===== config.mk =====
export PLATFORM = ihp-sg13g2
export DESIGN_NAME = alu_result_bcd
export DESIGN_NICKNAME = d
export VERILOG_FILES = /design/src/rtl/alu_result_bcd.sv
export SDC_FILE = /design/constraint.sdc
export NUM_CORES = 1
export LEC_CHECK = 0
export ABC_AREA = 1
export BUFFER_PORTS_ARGS = -buffer_cell sg13g2_buf_2
export CAP_MARGIN = 5
export CORE_MARGIN = 20
export CORE_UTILIZATION = 64
export CTS_BUF_LIST = sg13g2_buf_4
export CTS_CLUSTER_SIZE = 8
export DETAILED_ROUTE_END_ITERATION = 12
export PLACE_DENSITY = 0.95
export SYNTH_ARGS = -nofsm -noshare
export SYNTH_HDL_FRONTEND = slang
export SYNTH_SLANG_ARGS = --single-unit
export TNS_END_PERCENT = 5

===== constraint.sdc =====
create_clock -name clk -period 3.2 [get_ports clk]
set_input_delay 0 -clock clk [delete_from_list [all_inputs] [get_ports clk]]
set_output_delay 0 -clock clk [all_outputs]
set_load 0.01 [all_outputs]

===== src/rtl/alu_result_bcd.sv =====
// rtl/alu_result_bcd.sv - ALU result to packed BCD converter (iterative double dabble)
module alu_result_bcd #(
    parameter int IN_W   = 20,
    parameter int DIGITS = 6
) (
    input  logic                  clk,
    input  logic                  rst_n,
    input  logic [IN_W-1:0]       result,
    input  logic                  sign,
    input  logic                  in_valid,
    output logic                  in_ready,
    output logic [4*DIGITS-1:0]   bcd,
    output logic                  neg,
    output logic                  ovf,
    output logic                  out_valid,
    input  logic                  out_ready
);

    // Digits needed for 2**IN_W-1: floor(IN_W*log10(2))+1.
    localparam int NAT_DIGITS = (IN_W * 30103) / 100000 + 1;
    localparam int ACC_DIGITS = (NAT_DIGITS > DIGITS) ? NAT_DIGITS : DIGITS;
    localparam int ACC_W      = 4 * ACC_DIGITS;
    localparam int CNT_W      = $clog2(IN_W + 1);

    typedef enum logic [1:0] {
        IDLE,
        CONV,
        DONE
    } state_t;

    state_t            state;
    state_t            state_nxt;
    logic [IN_W-1:0]   mag;
    logic [ACC_W-1:0]  acc;
    logic [ACC_W-1:0]  acc_adj;
    logic [CNT_W-1:0]  iter;
    logic              neg_cap;
    logic              neg_in;
    logic              last_iter;
    logic              hi_nz;

    assign neg_in    = sign && result[IN_W-1];
    assign last_iter = (iter == CNT_W'(IN_W));
    assign in_ready  = (state == IDLE);
    assign out_valid = (state == DONE);

    generate
        if (ACC_DIGITS > DIGITS) begin : g_hi
            assign hi_nz = |acc[ACC_W-1:4*DIGITS];
        end else begin : g_no_hi
            assign hi_nz = 1'b0;
        end
    endgenerate

    always_ff @(posedge clk or negedge rst_n) begin
        if (!rst_n) begin
            state <= IDLE;
        end else begin
            state <= state_nxt;
        end
    end

    always_comb begin
        state_nxt = state;
        case (state)
            IDLE:    if (in_valid)  state_nxt = CONV;
            CONV:    if (last_iter) state_nxt = DONE;
            DONE:    if (out_ready) state_nxt = IDLE;
            default: state_nxt = IDLE;
        endcase
    end

    always_comb begin
        acc_adj = acc;
        for (int d = 0; d < ACC_DIGITS; d++) begin
            if (acc[4*d +: 4] >= 4'd5) begin
                acc_adj[4*d +: 4] = acc[4*d +: 4] + 4'd3;
            end
        end
    end

    // The extra CONV cycle with iter==IN_W publishes the result registers.
    always_ff @(posedge clk or negedge rst_n) begin
        if (!rst_n) begin
            mag     <= '0;
            acc     <= '0;
            iter    <= '0;
            neg_cap <= 1'b0;
            bcd     <= '0;
            neg     <= 1'b0;
            ovf     <= 1'b0;
        end else begin
            case (state)
                IDLE: begin
                    if (in_valid) begin
                        mag     <= neg_in ? (~result + 1'b1) : result;
                        neg_cap <= neg_in;
                        acc     <= '0;
                        iter    <= '0;
                    end
                end
                CONV: begin
                    if (!last_iter) begin
                        acc  <= {acc_adj[ACC_W-2:0], mag[IN_W-1]};
                        mag  <= {mag[IN_W-2:0], 1'b0};
                        iter <= iter + 1'b1;
                    end else begin
                        bcd <= acc[4*DIGITS-1:0];
                        ovf <= hi_nz;
                        neg <= neg_cap;
                    end
                end
                default: ;
            endcase
        end
    end

endmodule


===== ihp-sg13g2_excerpts/config.mk =====
# Some lines of ihp-sg13g2/config.mk
# A value set with ?= is a default, which the design's own settings replace.
export DONT_USE_CELLS += \
sg13g2_lgcp_1 \
sg13g2_sighold \
sg13g2_slgcp_1 \
sg13g2_dfrbp_2
export MIN_ROUTING_LAYER    ?= Metal2
export MAX_ROUTING_LAYER    ?= Metal5

===== ihp-sg13g2_excerpts/tech.lef =====
# Some lines of ihp-sg13g2/lef/sg13g2_tech.lef
LAYER Metal1
  TYPE ROUTING ;
  DIRECTION HORIZONTAL ;
  PITCH 0.42 ;
  WIDTH 0.16 ;
END Metal1
LAYER Metal2
  TYPE ROUTING ;
  DIRECTION VERTICAL ;
  PITCH 0.48 ;
  WIDTH 0.20 ;
END Metal2
LAYER Metal3
  TYPE ROUTING ;
  DIRECTION HORIZONTAL ;
  PITCH 0.42 ;
  WIDTH 0.20 ;
END Metal3
LAYER Metal4
  TYPE ROUTING ;
  DIRECTION VERTICAL ;
  PITCH 0.48 ;
  WIDTH 0.20 ;
END Metal4
LAYER Metal5
  TYPE ROUTING ;
  DIRECTION HORIZONTAL ;
  PITCH 0.42 ;
  WIDTH 0.20 ;
END Metal5
# Some lines of ihp-sg13g2/lef/sg13g2_stdcell.lef
SITE CoreSite
  CLASS CORE ;
  SIZE 0.48 BY 3.78 ;
END CoreSite

===== ihp-sg13g2_excerpts/setRC.tcl =====
# Some lines of ihp-sg13g2/setRC.tcl
# kohm/um and pF/um, for estimates until the routed wires are extracted.
set_layer_rc -layer Metal2 -resistance 2.53519E-03 -capacitance 1.69121E-04
set_layer_rc -layer Metal3 -resistance 1.54329E-03 -capacitance 1.82832E-04
set_layer_rc -layer Metal4 -resistance 6.31424E-04 -capacitance 1.66454E-04
set_layer_rc -layer Metal5 -resistance 6.84051E-04 -capacitance 8.57431E-05
set_wire_rc -signal -resistance 2.07259E-03 -capacitance 1.73072E-04
set_wire_rc -clock -resistance 2.48603E-03 -capacitance 1.44812E-04

===== ihp-sg13g2_excerpts/cells.lib =====
/* Excerpt of the cell library that the flow read, with its values unchanged. Cells: for some kinds
   of gate, the type with the most total area after synthesis of the first run. It also covers part
   of the worst setup path after layout of the first run. Delay tables are given for some arcs of
   that path, cut to the rows and columns near its slews and loads. Everything else is left out. */
/* ihp-sg13g2/lib/sg13g2_stdcell_typ_1p20V_25C.lib */
library (sg13g2_stdcell_typ_1p20V_25C) {
  delay_model : table_lookup;
  capacitive_load_unit (1,pf);
  leakage_power_unit : "1pW";
  time_unit : "1ns";
  voltage_unit : "1V";
  nom_temperature : 25;
  nom_voltage : 1.2;
  operating_conditions (sg13g2_stdcell_typ_1p20V_25C) {
    process : 1;
    temperature : 25;
    voltage : 1.2;
  }
  lu_table_template (TIMING_DELAY_7x7ds1) {
    variable_1 : input_net_transition;
    variable_2 : total_output_net_capacitance;
  }
  cell (sg13g2_a21oi_1) {
    area : 9.072;
    cell_leakage_power : 114.477;
    pin (Y) {
      direction : "output";
      function : "!((A1*A2)+B1)";
    }
    pin (A1) {
      direction : "input";
      capacitance : 0.00301392;
    }
    pin (A2) {
      direction : "input";
      capacitance : 0.00304949;
    }
    pin (B1) {
      direction : "input";
      capacitance : 0.00287829;
    }
  }
  cell (sg13g2_buf_2) {
    area : 9.072;
    pin (X) {
      direction : "output";
      function : "A";
      timing () {
        related_pin : "A";
        timing_sense : positive_unate;
        timing_type : combinational;
        cell_fall (TIMING_DELAY_7x7ds1) {
          index_1 ("0.0186, 0.0966");
          index_2 ("0.001, 0.0468, 0.078");
          values ( \
            "0.0610477, 0.122568, 0.157706", \
            "0.0973287, 0.160149, 0.195372" \
          );
        }
      }
    }
    pin (A) {
      direction : "input";
      capacitance : 0.00261926;
    }
  }
  cell (sg13g2_dfrbpq_1) {
    area : 48.9888;
    cell_leakage_power : 510.516;
    pin (Q) {
      direction : "output";
      function : "IQ";
    }
    pin (CLK) {
      direction : "input";
      capacitance : 0.00276968;
    }
    pin (D) {
      direction : "input";
      capacitance : 0.00141962;
    }
    pin (RESET_B) {
      direction : "input";
      capacitance : 0.00508666;
    }
    ff (IQ,IQN) {
      clear : "RESET_B'";
      clocked_on : "CLK";
      next_state : "D";
    }
  }
  cell (sg13g2_dlygate4sd3_1) {
    area : 16.3296;
    pin (X) {
      direction : "output";
      function : "A";
      timing () {
        related_pin : "A";
        timing_sense : positive_unate;
        timing_type : combinational;
        cell_fall (TIMING_DELAY_7x7ds1) {
          index_1 ("0.0186, 0.0966, 0.174");
          index_2 ("0.001, 0.0234");
          values ( \
            "0.35893, 0.437052", \
            "0.402075, 0.480173", \
            "0.438218, 0.516379" \
          );
        }
      }
    }
    pin (A) {
      direction : "input";
      capacitance : 0.00150175;
    }
  }
  cell (sg13g2_inv_1) {
    area : 5.4432;
    cell_leakage_power : 63.0032;
    pin (Y) {
      direction : "output";
      function : "!(A)";
    }
    pin (A) {
      direction : "input";
      capacitance : 0.00286745;
    }
  }
  cell (sg13g2_nand2_1) {
    area : 7.2576;
    cell_leakage_power : 81.2456;
    pin (Y) {
      direction : "output";
      function : "!(A*B)";
      timing () {
        related_pin : "A";
        timing_sense : negative_unate;
        timing_type : combinational;
        cell_rise (TIMING_DELAY_7x7ds1) {
          index_1 ("0.0186, 0.0966");
          index_2 ("0.001, 0.0234, 0.039");
          values ( \
            "0.022718, 0.0868603, 0.130096", \
            "0.0437056, 0.129513, 0.174291" \
          );
        }
      }
    }
    pin (A) {
      direction : "input";
      capacitance : 0.00288593;
    }
    pin (B) {
      direction : "input";
      capacitance : 0.00297812;
    }
  }
  cell (sg13g2_nand3_1) {
    area : 9.072;
    pin (Y) {
      direction : "output";
      function : "!(A*B*C)";
      timing () {
        related_pin : "A";
        timing_sense : negative_unate;
        timing_type : combinational;
        cell_fall (TIMING_DELAY_7x7ds1) {
          index_1 ("0.0186, 0.0966, 0.174");
          index_2 ("0.001, 0.0234");
          values ( \
            "0.0439296, 0.180243", \
            "0.0694206, 0.217081", \
            "0.0856332, 0.252329" \
          );
        }
      }
    }
    pin (A) {
      direction : "input";
      capacitance : 0.00287977;
    }
    pin (B) {
      direction : "input";
      capacitance : 0.00300949;
    }
    pin (C) {
      direction : "input";
      capacitance : 0.00297917;
    }
  }
  cell (sg13g2_nor3_2) {
    area : 16.3296;
    pin (Y) {
      direction : "output";
      function : "!(A+B+C)";
      timing () {
        related_pin : "C";
        timing_sense : negative_unate;
        timing_type : combinational;
        cell_rise (TIMING_DELAY_7x7ds1) {
          index_1 ("0.0186, 0.0966, 0.174");
          index_2 ("0.001, 0.0468");
          values ( \
            "0.0462979, 0.253526", \
            "0.0695274, 0.282839", \
            "0.0837911, 0.313448" \
          );
        }
      }
    }
    pin (A) {
      direction : "input";
      capacitance : 0.00575969;
    }
    pin (B) {
      direction : "input";
      capacitance : 0.0057518;
    }
    pin (C) {
      direction : "input";
      capacitance : 0.00557185;
    }
  }
  cell (sg13g2_o21ai_1) {
    area : 9.072;
    cell_leakage_power : 126.64;
    pin (Y) {
      direction : "output";
      function : "!((A1+A2)*B1)";
      timing () {
        related_pin : "A2";
        timing_sense : negative_unate;
        timing_type : combinational;
        cell_rise (TIMING_DELAY_7x7ds1) {
          index_1 ("0.0186, 0.0966, 0.174");
          index_2 ("0.001, 0.0234");
          values ( \
            "0.0584838, 0.216364", \
            "0.0878974, 0.251992", \
            "0.108542, 0.286795" \
          );
        }
      }
    }
    pin (A1) {
      direction : "input";
      capacitance : 0.00337155;
    }
    pin (A2) {
      direction : "input";
      capacitance : 0.0033406;
    }
    pin (B1) {
      direction : "input";
      capacitance : 0.00320963;
    }
  }
}

* Cells and area after synthesis of the first run, for the excerpt's cell types *
cells by type
  cell                           count  total area (um^2)
  dfrbpq_1                       82     4,017.1
  o21ai_1                        77     698.5
  nand2_1                        65     471.7
  a21oi_1                        48     435.5
  inv_1                          70     381.0
  nand3_1                        37     335.7
  nor3_2                         3      49.0
  types not in the excerpt (13)  104    928.7
  all cells                      486    7,317.2

* Slew, load and delay along the final worst setup path of the first run *
Loads are pin plus wire capacitance. Wire resistance can move a delay away from a plain table lookup.

launch
  path type = input to register
  input arrival = 0.0000 ns

arcs
  cell           timing arc  edges       input wire delay (ns)  input transition (ns)  output load (pF)  cell delay (ns)  output arrival (ns)
  dlygate4sd3_1  A->X        fall->fall  0.0000                 0.0000                 0.0032            0.3565           0.3565
  buf_2          A->X        fall->fall  0.0000                 0.0376                 0.0158            0.0898           0.4464
  nor2_2         A->Y        fall->rise  0.0002                 0.0366                 0.0125            0.0799           0.5265
  nand3_1        A->Y        rise->fall  0.0001                 0.0689                 0.0148            0.1487           0.6754
  nor3_2         C->Y        fall->rise  0.0001                 0.1448                 0.0137            0.1405           0.8159
  nand3_1        A->Y        rise->fall  0.0001                 0.1319                 0.0172            0.1899           1.0059
  nor3_2         C->Y        fall->rise  0.0002                 0.1728                 0.0178            0.1674           1.1736
  nand3_1        A->Y        rise->fall  0.0002                 0.1578                 0.0165            0.1944           1.3681
  nor3_2         C->Y        fall->rise  0.0002                 0.1714                 0.0119            0.1376           1.5059
  nand3_1        A->Y        rise->fall  0.0001                 0.1255                 0.0170            0.1863           1.6923
  o21ai_1        A2->Y       fall->rise  0.0002                 0.1703                 0.0066            0.1521           1.8446
  nand3_1        A->Y        rise->fall  0.0001                 0.1183                 0.0090            0.1287           1.9733
  dlygate4sd3_1  A->X        fall->fall  0.0001                 0.1075                 0.0050            0.4211           2.3946
  nand2_1        A->Y        fall->rise  0.0001                 0.0424                 0.0020            0.0323           2.4269

end of the path
  arrival time = 2.4269 ns
  data required time = 3.3662 ns
  slack = 0.9393 ns

==> results of run 1 <==
-- critical path, cell delays in order --
cell and delay, ns:
dlygate4sd3_1 0.36, buf_2 0.09, nor2_2 0.08, nand3_1 0.15
nor3_2 0.14, nand3_1 0.19, nor3_2 0.17, nand3_1 0.19
nor3_2 0.14, nand3_1 0.19, o21ai_1 0.15, nand3_1 0.13
dlygate4sd3_1 0.42, nand2_1 0.03
-- worst min path at each step --
stage	start	end	slack [ns]	cells past startpoint
final	in_valid	neg_cap$_DFFE_PN0P_	0.007	3
after global routing	in_valid	neg_cap$_DFFE_PN0P_	0.005	3
after CTS	in_valid	neg_cap$_DFFE_PN0P_	0.0006	3
after detailed placement	result[19]	mag[19]$_DFFE_PN0P_	0.18	3
after global placement	result[19]	mag[19]$_DFFE_PN0P_	0.18	3
after floorplan	rst_n	acc[0]$_DFFE_PN0P_	0.1	0
-- where the power goes --
part / internal (mW) / switching, mW / total (mW)
logic: 0.464 / 0.789 / 1.25
clock network: 0.207 / 0.235 / 0.442
registers: 2.07 / 0.162 / 2.23
total: 2.74 / 1.19 / 3.93
-- layout make-up --
class | count | area, sq um | share of cell area (%)
sequential | 82 | 4020 | 47.5
multi-input combinational | 317 | 2800 | 33.1
timing repair buffer | 103 | 933 | 11.0
inverter | 70 | 381 | 4.51
clock buffer | 17 | 247 | 2.92
clock inverter | 14 | 76.2 | 0.902
-- what timing repair did --
action	4_1_cts	5_1_grt
hold endpoints to repair	10	0
hold buffers	10	0
setup buffers	0	0
setup endpoints to repair	0	0
-- routing by layer --
layer / global-route usage, % / wire [microns]
Metal2: 26.4 / 7690
Metal3: 12.2 / 5330
Metal4: 0.774 / 1300
Metal5: 0 / 35
-- through the flow --
| step | power (mW) | setup WS [ns] | instance area (sq um) |
|---|---|---|---|
| 3_3_place_gp | 3.36 | 1.55 | 7960 |
| 5_1_grt | 4.15 | 0.724 | 8450 |
| 4_1_cts | 3.92 | 1.17 | 8450 |
| 6_report | 3.93 | 0.939 | 8450 |
| 2_1_floorplan | 3.01 | 1.91 | 7320 |
| 3_5_place_dp | 3.46 | 1.46 | 7960 |
-- registers in the layout, indices dropped and copies added, names as in the netlist --
signal	count
acc	28
bcd	24
mag	20
iter	5
state	2
neg	1
neg_cap	1
ovf	1
-- cells by family after synthesis --
logic type,Yosys count,synth area share [%]
AO/OA/AOI/OAI,141,18.1
XOR/XNOR,5,0.992
buffers and inverters,87,6.89
flip-flops,82,54.9
multiplexers,1,0.248
AND/OR/NAND/NOR,170,18.9
-- cell usage after synthesis --
| cell | instances |
|---|---|
| dfrbpq_1 | 82 |
| o21ai_1 | 77 |
| inv_1 | 70 |
| nand2_1 | 65 |
| nor2_1 | 50 |
| a21oi_1 | 48 |
| nand3_1 | 37 |
| buf_1 | 17 |
| a21o_1 | 8 |
| a22oi_1 | 8 |
| nand3b_1 | 6 |
| nand2b_1 | 4 |
| nor3_2 | 3 |
| xnor2_1 | 3 |
| nor2_2 | 2 |
| xor2_1 | 2 |
| mux2_1 | 1 |
| nor2b_1 | 1 |
| nor3_1 | 1 |
| or2_2 | 1 |
==> metrics list, run 1 <==
- Startpoint types: primary input
- Number of instances in the synthesized netlist: a little under 500
* Reg2Reg Launch Point: state[0]$_DFFE_PN0P_
- Once detail routing completed, the nets flagged for antenna violations numbered 0.
- DPL Wire Length: 10700 microns
* Yosys warns: 1
- Area share of the largest cell type after synthesis: approximately 55%
- WL per Instance: 23.8 microns
- The library cell used most frequently in the layout, excluding fill and tap cells, is inv_1.
- Top library cells by usage in the layout, fill and taps aside: inv_1, dfrbpq_1, o21ai_1
- The final layout contains routed wiring with a total length of about 14000 microns.
- Number of placed cells counting well taps: 562
- The critical path starts at result[1].
* Critical Path Fanout Max: 3
- Power per standard cell area: 465 nW/um^2
- Of the cells placed in the final design, the portion with a size suffix greater than 1 is 12.4%.
- The worst register-to-register path has a depth of 10.
- Clock latency on the worst-skew pair: 0.29 ns
* Largest net degree at the start of global routing: 17
- The flow ran to the end, but the final reports show violations.
- The floorplan step defined a core boundary enclosing 10900 sq um.
- The root buffer cell chosen for the clock tree is buf_4.
- Averaged over all synthesized cells, the footprint is 15.1 sq um.
* Floorplan row count: 27
- The first global-routing pass estimated approximately 23000 microns of wire.
* Remaining design rule violation count: 0
- Setup_tns: 0 ns
- The worst setup path is of the primary input to flip-flop kind.
- The number of gates resized after CTS was 0.
- CTS H-tree lvls: 4
* Data required, critical path: 3.37 ns
- Setup violations remaining at the end of the flow were counted as 0.
- Vias per cell: approximately 6.4
- Number of max-fanout violations in the final report: 1
* Die width: 147 microns
* Violated checks: fanout limit
- Unrepaired setup endpoints after global routing: no
- Number of storage elements in the synthesis netlist: 82
- Routability congestion estimate from global placement: 0.495
- Ratio of final minimum period to clock period: 70.6%
- TritonCTS created 17 clock buffers.
- Final non-filler cell total: 603
* Via count of the first global-routing pass: roughly 3700
- Counting along the longest clock path gives a buffer depth of 2.
- Mapped Nets: ~500
- The number of pins exceeding their max-slew limit in the final report came to 0.
- Starting utilization of the core area: approximately two thirds
- In this run the critical register-to-register path is captured at bcd[11]$_DFFE_PN0P_.
- The critical path ends at mag[19]$_DFFE_PN0P_.
- Antenna violations before repair: 0
* Maximum Capacitance Violations: 0
* Total via count in the routed design: ~3900
- Minimum setup slack among reg-to-reg paths: about 1.4 ns
- STA classifies the critical path endpoint as a flip-flop.
* Worst slew pin tran: 0.276 ns
- Global routing consumed, over all layers together, 9.37% of the routing resources.
- After clock tree synthesis, the clock-pin slew on the worst setup and hold paths is 0.05 ns.
- The die covers ~22000 sq um.
- Filler Cell Count: 435
* Post-layout minimum cycle time: 2.26 ns
* Final hold slack: between 0.007 and 0.008 ns
- Clock tree sinks: 82
- The count of buffers added on input and output ports is 52.
* Core occupancy in the finished layout: 77.7%
- Achievable Freq: 0.442 GHz
* Peak supply drop: 5880 uV
- Tap cells: 0
* Kind of path behind the tightest hold check: primary input to flip-flop
* Crit path arrival time: 2.43 ns
* Register area share after synthesis: between 50% and 60%
- First drt pass iteration count: 5
- Final global-route overflow total: 0
- Main area contributors after synthesis: dfrbpq_1, o21ai_1, nand2_1, a21oi_1, inv_1
* Worst slew margin relative to its limit: between 80% and 90%
- From bottom edge to top edge, the die measures 147 microns.
- Diodes inserted: 0
- The number of hold violations in the final report came to 0.
* Layout overhead on the synthesized area: 15.5%
- After the first detailed-routing iteration, the DRC count stood at 341.
* Fin nets: 616
- Largest area contributor in the netlist: dfrbpq_1
- After synthesis the cells add up to about 7300 sq um.
- Layout Skew: just under 0.007 ns
* CTS tree: built
- Number of distinct library cells after synthesis: 20
- IO Count: 53
- Leak Pwr: between 200 and 250 nW
Power figures use the tool's default switching activity.
==> run 2, diff against run 1 <==
Settings changed: ABC_AREA 1 to 0, CORE_UTILIZATION 64 to 60, PLACE_DENSITY 0.95 to 0.93.
Clock period 3.2 ns to 2.2 ns, I/O delays scaled along.
==> metrics list, run 2 <==
- Run status: finished, violations left (unchanged)
* First-pass GRT wire length: 22600 microns (was 23200 microns)
- Minimum setup slack among reg-to-reg paths: 0.49 ns (was 1.42 ns)
* Routability congestion estimate from global placement: 0.530 (was 0.495)
- Largest area contributor in the netlist: dfrbpq_1 (unchanged)
- The aggregate routed wire length came to 14100 microns (was 14400 microns).
* Clock latency on the worst-skew pair: 0.29 ns (about the same)
* Setup bufs post-CTS: 0 (unchanged)
- The area of the die was 23900 sq um (was 21600 sq um).
* Diodes inserted: 0 (unchanged)
- The count of maximum capacitance violations is 0 (unchanged).
* Crit path arrival time: 2.23 ns (was 2.43 ns)
* Starting utilization of the core area: 62.8% (was 67.3%)
* Area of the core region: 12500 sq um (was 10900 sq um)
- Total via count in the routed design: 3695 (was 3864)
- The pin count of the biggest net entering global routing is 17 (unchanged).
- Syn Area/Cell: 16.8 sq um (was 15.1 sq um)
* Hold buffers post-CTS: 13 (was 10)
- The max-fanout violation count came to 1 (unchanged).
- Core occupancy in the finished layout: 70.4% (was 77.7%)
* First DRT Iteration DRCs: 270 (was 341)
- Top cells by instance count after synthesis: dfrbpq_1, o21ai_1, nand2_1, nor2_1 (was dfrbpq_1, o21ai_1, inv_1, nand2_1, nor2_1).
* Critical Path Fanout Max: 7 (was 3)
- Dominant combinational cell family by area after synthesis: simple AND/OR/NAND/NOR gates (unchanged)
- Vert. Die Dim: 155 microns (was 147 microns)
- Area fraction in compound gates after synthesis: 15.2% (was 18.1%)
* Total routing usage reported by global routing: 8.15% (was 9.37%)
- The register name with the most flops is acc (unchanged).
- The row count was 29 (was 27).
- Post-layout minimum cycle time: 2.05 ns
- The post-synthesis cell count was 469 (was 486).
- Achievable Freq: 0.488 GHz
* Post-synthesis share of cell area spent on xor and xnor gates: 3.87% (was 0.992%)
- Ratio of cells with drive above 1 in the final layout: 13.0% (was 12.4%)
- Main area contributors after synthesis: dfrbpq_1, o21ai_1, mux2_1, nand2_1, nor2_1 (was dfrbpq_1, o21ai_1, nand2_1, a21oi_1, inv_1).
- The number of buffer cells added on primary ports was 52 (unchanged).
- Number of storage elements in the synthesis netlist: 82 (unchanged)
* Hold Violations, Final: 0 (unchanged)
- Worst slew margin relative to its limit: 85.1% (was 89.0%)
- The total setup violations reported at the end of the flow is 0 (unchanged).
* CTS tree: built (unchanged)
- The remaining antenna violation count after routing is 0 (unchanged).
- Top flip-flop cell by instance count after synthesis: dfrbpq_1 (unchanged)
* Number of pins with negative max-slew slack in the final report: 0 (unchanged)
- The share of the yosys chip area belonging to registers was 51.1% (was 54.9%).
* Post-placement worst setup slack: 0.640 ns (was 1.46 ns)
* Clk slew on worst S/H paths: 0.04 ns (was 0.05 ns)
- Post-cts resize count: 0 (unchanged)
- The area growth from synthesis to layout was 12.1% (was 15.5%).
- Leading cell type by number of instances after synthesis: dfrbpq_1 (unchanged)
- Most frequent standard cell in the layout excluding fill and tap cells: dfrbpq_1 (was inv_1)
- In the finished design, the share of the clock period the worst path needs comes to between 90% and 100%.
- The category of the critical setup timing path is primary input to flip-flop (unchanged).
* Leak Pwr: 293 nW (was 209 nW)
- Unrepaired setup endpoints after global routing: no (unchanged).
- Startpoint types: primary input (unchanged)
- The number of global-route vias before repair was 3613 (was 3738).
- Total standard cell area after synthesis: 7870 sq um (was 7320 sq um)
- Source of the worst hold timing path: result[3] (was in_valid)
- The width of the die is 155 microns (was 147 microns).
* WL per Instance: 25.2 microns (was 23.8 microns)
* Layout Skew: 0.00637 ns (was 0.00685 ns)
- The instance count along the most critical hold path came to 4 (was 3).
- Largest registers in the final layout: acc x28, bcd x24, mag x20 (unchanged)
* Worst Reg-to-Reg Cells: 8 (was 10)
- The measured slew at the worst slew-check pin was 0.373 ns (was 0.276 ns).
- The number of well taps was 0 (unchanged).
* Power per standard cell area: 638 nW/um^2 (was 465 nW/um^2)
* Kind of path behind the tightest hold check: primary input to flip-flop (unchanged)
- The count of warnings emitted by yosys came to 1 (unchanged).
* Num CTS Buffers: 17 (unchanged)
* Final global-route overflow total: 0 (unchanged)
- Top library cells by usage in the layout, fill and taps aside: dfrbpq_1, o21ai_1, buf_2 (was inv_1, dfrbpq_1, o21ai_1).
- CTS H-tree lvls: 4 (unchanged)
- The library cell used as clock root buffer is buf_4 (unchanged).
- The multiplexer share of the synthesized area came to 7.15% (was 0.248%).
* Crit path setup slack, layout: 0.152 ns (was 0.939 ns)
- Mapped Nets: 494 (was 511)
- Peak supply drop: 9020 uV (was 5880 uV)
- The worst flop-to-flop path endpoint was mag[19]$_DFFE_PN0P_ (was bcd[11]$_DFFE_PN0P_).
* Simple logic cell fraction of the synthesized area: 17.3% (was 18.9%)
* Fin nets: 575 (was 616)
* Critical Path End Type: flip-flop (unchanged)
- The count of fill cells added during filler insertion came to 536 (was 435).
* Reg2Reg Launch Point: iter[0]$_DFFE_PN0P_ (was state[0]$_DFFE_PN0P_)
* Remaining design rule violation count: 0 (unchanged)
- The total clock sinks is 82 (unchanged).
- The flip-flop count of the largest register after layout is 28 (unchanged).
- The count of unique library cells instantiated by Yosys is 28 (was 20).
- Data required, critical path: 2.38 ns (was 3.37 ns)
* Area share of the largest cell type after synthesis: 51.1% (was 54.9%)
- The number of detailed-routing iterations run before antenna repair came to 4 (was 5).
* Antenna violations before repair: 0 (unchanged)
* Maximum clock path buffer count: 2 (unchanged)
- DPL Wire Length: 10600 microns (was 10700 microns)
- The final total negative setup slack was 0 ns (unchanged).
* IO Count: 53 (unchanged)
- The sink of the worst hold path is mag[3]$_DFFE_PN0P_ (was neg_cap$_DFFE_PN0P_).
* Vias per cell: 6.57 (was 6.41)
- Violated checks: fanout limit (unchanged)
## run 2: cell count changes after synthesis, sizes merged, moves of 14 or more
cell and delta:
buf +25, nand2 -20, nor2 -20, a21oi -28, mux2 +30, nand3 -14
inv -56
## run 2: metrics by stage
stage	hold slack (ns)	instance area (sq um)	total power [mW]	instances
finish	0.0224	8820	5.63	562
floorplan	0.0956	7870	4.45	469
global placement	0.192	8280	4.84	518
detailed placement	0.206	8280	4.97	518
global route	0.00702	8820	5.94	562
CTS	0.0223	8820	5.64	562
## run 2: kinds of logic after synthesis
logic type             Yosys count
buffers and inverters           56
AND/OR/NAND/NOR                156
multiplexers                    31
flip-flops                      82
XOR/XNOR                        21
AO/OA/AOI/OAI                  123
## run 2: per-layer routing
metal / wire [microns] / GRT usage [%] / vias up
Metal5: 0 / 0 / -
Metal1: - / - / 1873
Metal3: 5800 / 11.5 / 184
Metal4: 1050 / 0.501 / 0
Metal2: 7300 / 21.9 / 1638
## run 2: area by class of cell
cell class,instances,area (sq um),share of cell area [%]
inverters,14,78.0,0.885
flip-flops and latches,82,4020,45.6
multi-input cells,331,3430,38.9
repair buffers,104,969,11.0
clock inverters,14,76.2,0.864
clock buffers,17,247,2.80
## run 2: report_power, final
part	total (mW)	switching, mW	internal (mW)
combinational	1.72	0.912	0.805
sequential	3.27	0.354	2.92
clock	0.639	0.338	0.301
## run 2: critical path, cell delays in order
cell           delay, ns
dlygate4sd3_1       0.36
buf_2               0.10
nor4_2              0.28
nand4_1             0.33
or3_1               0.22
o21ai_1             0.09
dlygate4sd3_1       0.38
a21o_1              0.10
dlygate4sd3_1       0.36
## run 2: worst max-delay path by stage
stage,cells after the start,end,start
floorplan,8,bcd[10]$_DFFE_PN0P_,iter[0]$_DFFE_PN0P_
global placement,8,mag[6]$_DFFE_PN0P_,state[0]$_DFFE_PN0P_
detailed placement,6,bcd[0]$_DFFE_PN0P_,iter[0]$_DFFE_PN0P_
CTS,9,mag[19]$_DFFE_PN0P_,result[0]
global route,9,mag[19]$_DFFE_PN0P_,result[0]
finish,9,mag[19]$_DFFE_PN0P_,result[0]
==> run 3, diff against run 2 <==
Settings changed: CORE_UTILIZATION 60 to 40, PLACE_DENSITY 0.93 to 0.68, SLEW_MARGIN from default to 20.
==> metrics list, run 3 (synthesis gave the netlist of run 2 again) <==
- Run status: finished, violations left (unchanged)
* Violated checks: fanout limit (unchanged)
- The total clock sinks is 82 (unchanged).
- The total net switching power was 1.59 mW (was 1.60 mW).
- The total routed wire length on the Metal2 layer is 7420 microns (was 7300 microns).
- The total inserted antenna cells is 0 (unchanged).
* Type of the worst setup path: primary input to flip-flop (unchanged)
* Count of input and output buffers: 52 (unchanged)
- First-pass GRT wire length: 23200 microns (was 22600 microns)
- Cell at the root of the clock tree: buf_4 (unchanged)
* Core occupancy in the finished layout: 46.3% (was 70.4%)
- Critical Path End Type: flip-flop (unchanged)
* PnR Total Power: 5.60 mW (was 5.63 mW)
* CTS H-tree lvls: 4 (unchanged)
* Worst slew margin relative to its limit: 85.6% (was 85.1%)
* Setup bufs post-CTS: 0 (unchanged)
- The sum of Metal4 wire segment lengths after detailed routing is 235 microns (was 1050 microns).
- First drt pass iteration count: 4 (unchanged)
- Clock latency on the worst-skew pair: 0.29 ns (about the same)
- Tap cells: 0 (unchanged)
* Largest registers in the final layout: acc x28, bcd x24, mag x20 (unchanged)
- The startpoint of the worst register-to-register path was state[0]$_DFFE_PN0P_ (was iter[0]$_DFFE_PN0P_).
* Clock power share: 11.5% (was 11.3%)
* Achievable Freq: 0.489 GHz (was 0.488 GHz)
* Die width: 180 microns (was 155 microns)
- The wire length per cell after detailed routing came to 25.3 microns (was 25.2 microns).
* Area of the core region: 19000 sq um (was 12500 sq um)
- Die Area: 32500 sq um (was 23900 sq um)
* Via count of the first global-routing pass: 3659 (was 3613)
* Most frequent standard cell in the layout excluding fill and tap cells: dfrbpq_1 (unchanged)
- Total stage count of the critical path: 9 (unchanged)
- The die boundary height came to 180 microns (was 155 microns).
* Comb pwr share: 30.0% (was 30.5%)
- The count of maximum capacitance violations is 0 (unchanged).
- The final critical-path share of the clock period came to 93.0% (was 93.1%).
- Number of max-fanout violations in the final report: 1 (unchanged)
* Metal3 wire len: 6500 microns (was 5800 microns)
* Kind of path behind the tightest hold check: primary input to flip-flop (unchanged)
- The count of non-filler cells in the finished layout was 560 (was 562).
- The worst flop-to-flop path endpoint is mag[19]$_DFFE_PN0P_ (unchanged).
- The largest buffer count on any clock path came to 2 (unchanged).
* First DRT Iteration DRCs: 158 (was 270)
* Register with the highest flop count: acc (unchanged)
- The worst-path cell with the longest stage delay is dlygate4sd3_1 (unchanged).
* Ratio of cells with drive above 1 in the final layout: 13.0% (about the same)
- Power per standard cell area: 636 nW/um^2 (was 638 nW/um^2)
* Sw frac: 28.3% (was 28.5%)
- The number of pins exceeding their max-slew limit in the final report came to 0 (unchanged).
* Number of flip-flops in the largest register: 28 (unchanged)
- The total buffers and inverters traversed by the critical path came to 4 (unchanged).
- Number of stages on the worst hold path: 3 (was 4)
* Part of the power in registers: 58.5% (was 58.1%)
- Unrepaired setup endpoints after global routing: no (unchanged)
* Residual antenna-violating net count after detailed routing: 0 (unchanged)
* Num CTS Buffers: 17 (unchanged)
* Total routing usage reported by global routing: 6.05% (was 8.15%)
- The termination of the worst setup path is mag[19]$_DFFE_PN0P_ (unchanged).
- Leak Pwr: 678 nW (was 293 nW)
- Critical path cell sequence: dlygate4sd3_1 > buf_2 > nor4_2 > nand4_1 > or3_1 > o21ai_1 > dlygate4sd3_1 > a21o_1 > dlygate4sd3_1 (unchanged)
- Maximum cell stage delay along the critical path: 0.39 ns (was 0.38 ns)
* Total via count in the routed design: 3529 (was 3695)
- The critical path startpoint category is a primary input (unchanged).
- The via density per instance was 6.30 (was 6.57).
- Starting utilization of the core area: 41.4% (was 62.8%)
- The final worst clock skew was 0.00510 ns (was 0.00637 ns).
- The count of boundary I/O pins came to 53 (unchanged).
- The area growth from synthesis to layout was 11.9% (was 12.1%).
- Post-layout minimum cycle time: 2.05 ns (about the same)
- The internal cell power was 4.01 mW (was 4.02 mW).
- Antenna violations before repair: 0 (unchanged)
- Routability congestion estimate from global placement: 0.529 (was 0.530)
- # setup viols final: 0 (unchanged)
* Hold Violations, Final: 0 (unchanged)
- Clk slew on worst S/H paths: 0.05 ns (was 0.04 ns)
- The timing startpoint of the critical path was result[0] (unchanged).
- The highest fanout seen on the critical path came to 7 (unchanged).
- The internal reg-to-reg setup slack was 0.44 ns (was 0.49 ns).
* DPL Wire Length: 10600 microns (about the same)
* Floorplan row count: 36 (was 29)
- Top library cells by usage in the layout, fill and taps aside: dfrbpq_1, o21ai_1, buf_2 (unchanged).
- Fin nets: 573 (was 575)
- Setup_tns: 0 ns (unchanged)
- The peak supply drop is 8750 uV (was 9020 uV).
- Number of placed cells counting well taps: 516 (was 518)
* Worst Reg-to-Reg Cells: 8 (unchanged)
- Total Wirelength: 14200 microns (was 14100 microns)
- The measured slew at the worst slew-check pin is 0.361 ns (was 0.373 ns).
- Largest net degree at the start of global routing: 17 (unchanged)
- The dominant cell type by count on the critical path is dlygate4sd3_1 (unchanged).
- Data required, critical path: 2.37 ns (was 2.38 ns)
- The critical path arrival came to 2.22 ns (was 2.23 ns).
- The cell type group with the largest total delay on the critical path is buffers and inverters (unchanged).
- Final global-route overflow total: 0 (unchanged)
- The TritonCTS clock tree was built (unchanged).
- The total DRC errors in the routed layout was 0 (unchanged).
-- run 3: repair_timing --
item / 4_1_cts / 5_1_grt
gates resized for setup: 0 / 0
hold buffers: 13 / 0
hold endpoints to repair: 15 / 0
-- run 3: worst min-delay path by stage --
stage	end	startpoint	slack (ns)
after floorplan	acc[0]$_DFFE_PN0P_	rst_n	0.1
after global placement	state[1]$_DFFE_PN0P_	out_ready	0.21
after detailed placement	state[1]$_DFFE_PN0P_	out_ready	0.20
after CTS	mag[12]$_DFFE_PN0P_	result[12]	0.01
after global routing	mag[12]$_DFFE_PN0P_	result[12]	0.01
final	mag[12]$_DFFE_PN0P_	result[12]	0.04
-- run 3: stage by stage --
| stage | worst slack [ns] | instance area (sq um) | hold WS, ns |
|---|---|---|---|
| 4_1_cts | 0.191 | 8800 | 0.0142 |
| 3_5_place_dp | 0.678 | 8270 | 0.201 |
| 2_1_floorplan | 1.09 | 7870 | 0.0956 |
| 6_report | 0.154 | 8800 | 0.0365 |
| 3_3_place_gp | 0.726 | 8270 | 0.206 |
| 5_1_grt | 0.0867 | 8800 | 0.0131 |
-- run 3: power by group through the flow --
| stage | logic [mW] | registers (mW) | clock network, mW |
|---|---|---|---|
| 2_1_floorplan | 1.30 | 3.15 | 0 |
| 3_3_place_gp | 1.61 | 3.28 | 0 |
| 3_5_place_dp | 1.65 | 3.30 | 0 |
| 4_1_cts | 1.69 | 3.28 | 0.661 |
| 5_1_grt | 1.90 | 3.33 | 0.714 |
| 6_report | 1.68 | 3.27 | 0.643 |
-- run 3: worst min-delay path, cell delays in order --
cell      delay, ns
buf_2          0.07
xor2_1         0.13
a221oi_1       0.10
-- run 3: layout make-up --
type | instances | area, sq um
clock buffer | 17 | 247
clock inverter | 14 | 76.2
fill | 1142 | 10200
inverter | 14 | 78.0
multi-input combinational | 331 | 3430
sequential | 82 | 4020
timing repair buffer | 102 | 954
-- run 3: metal layers --
layer	up-vias	GRT usage, %	part of all wire [%]
Metal1	1874	-	-
Metal2	1602	14.9	52
Metal3	51	9.84	46
Metal4	2	0.0549	1.7
Metal5	-	0	0.014
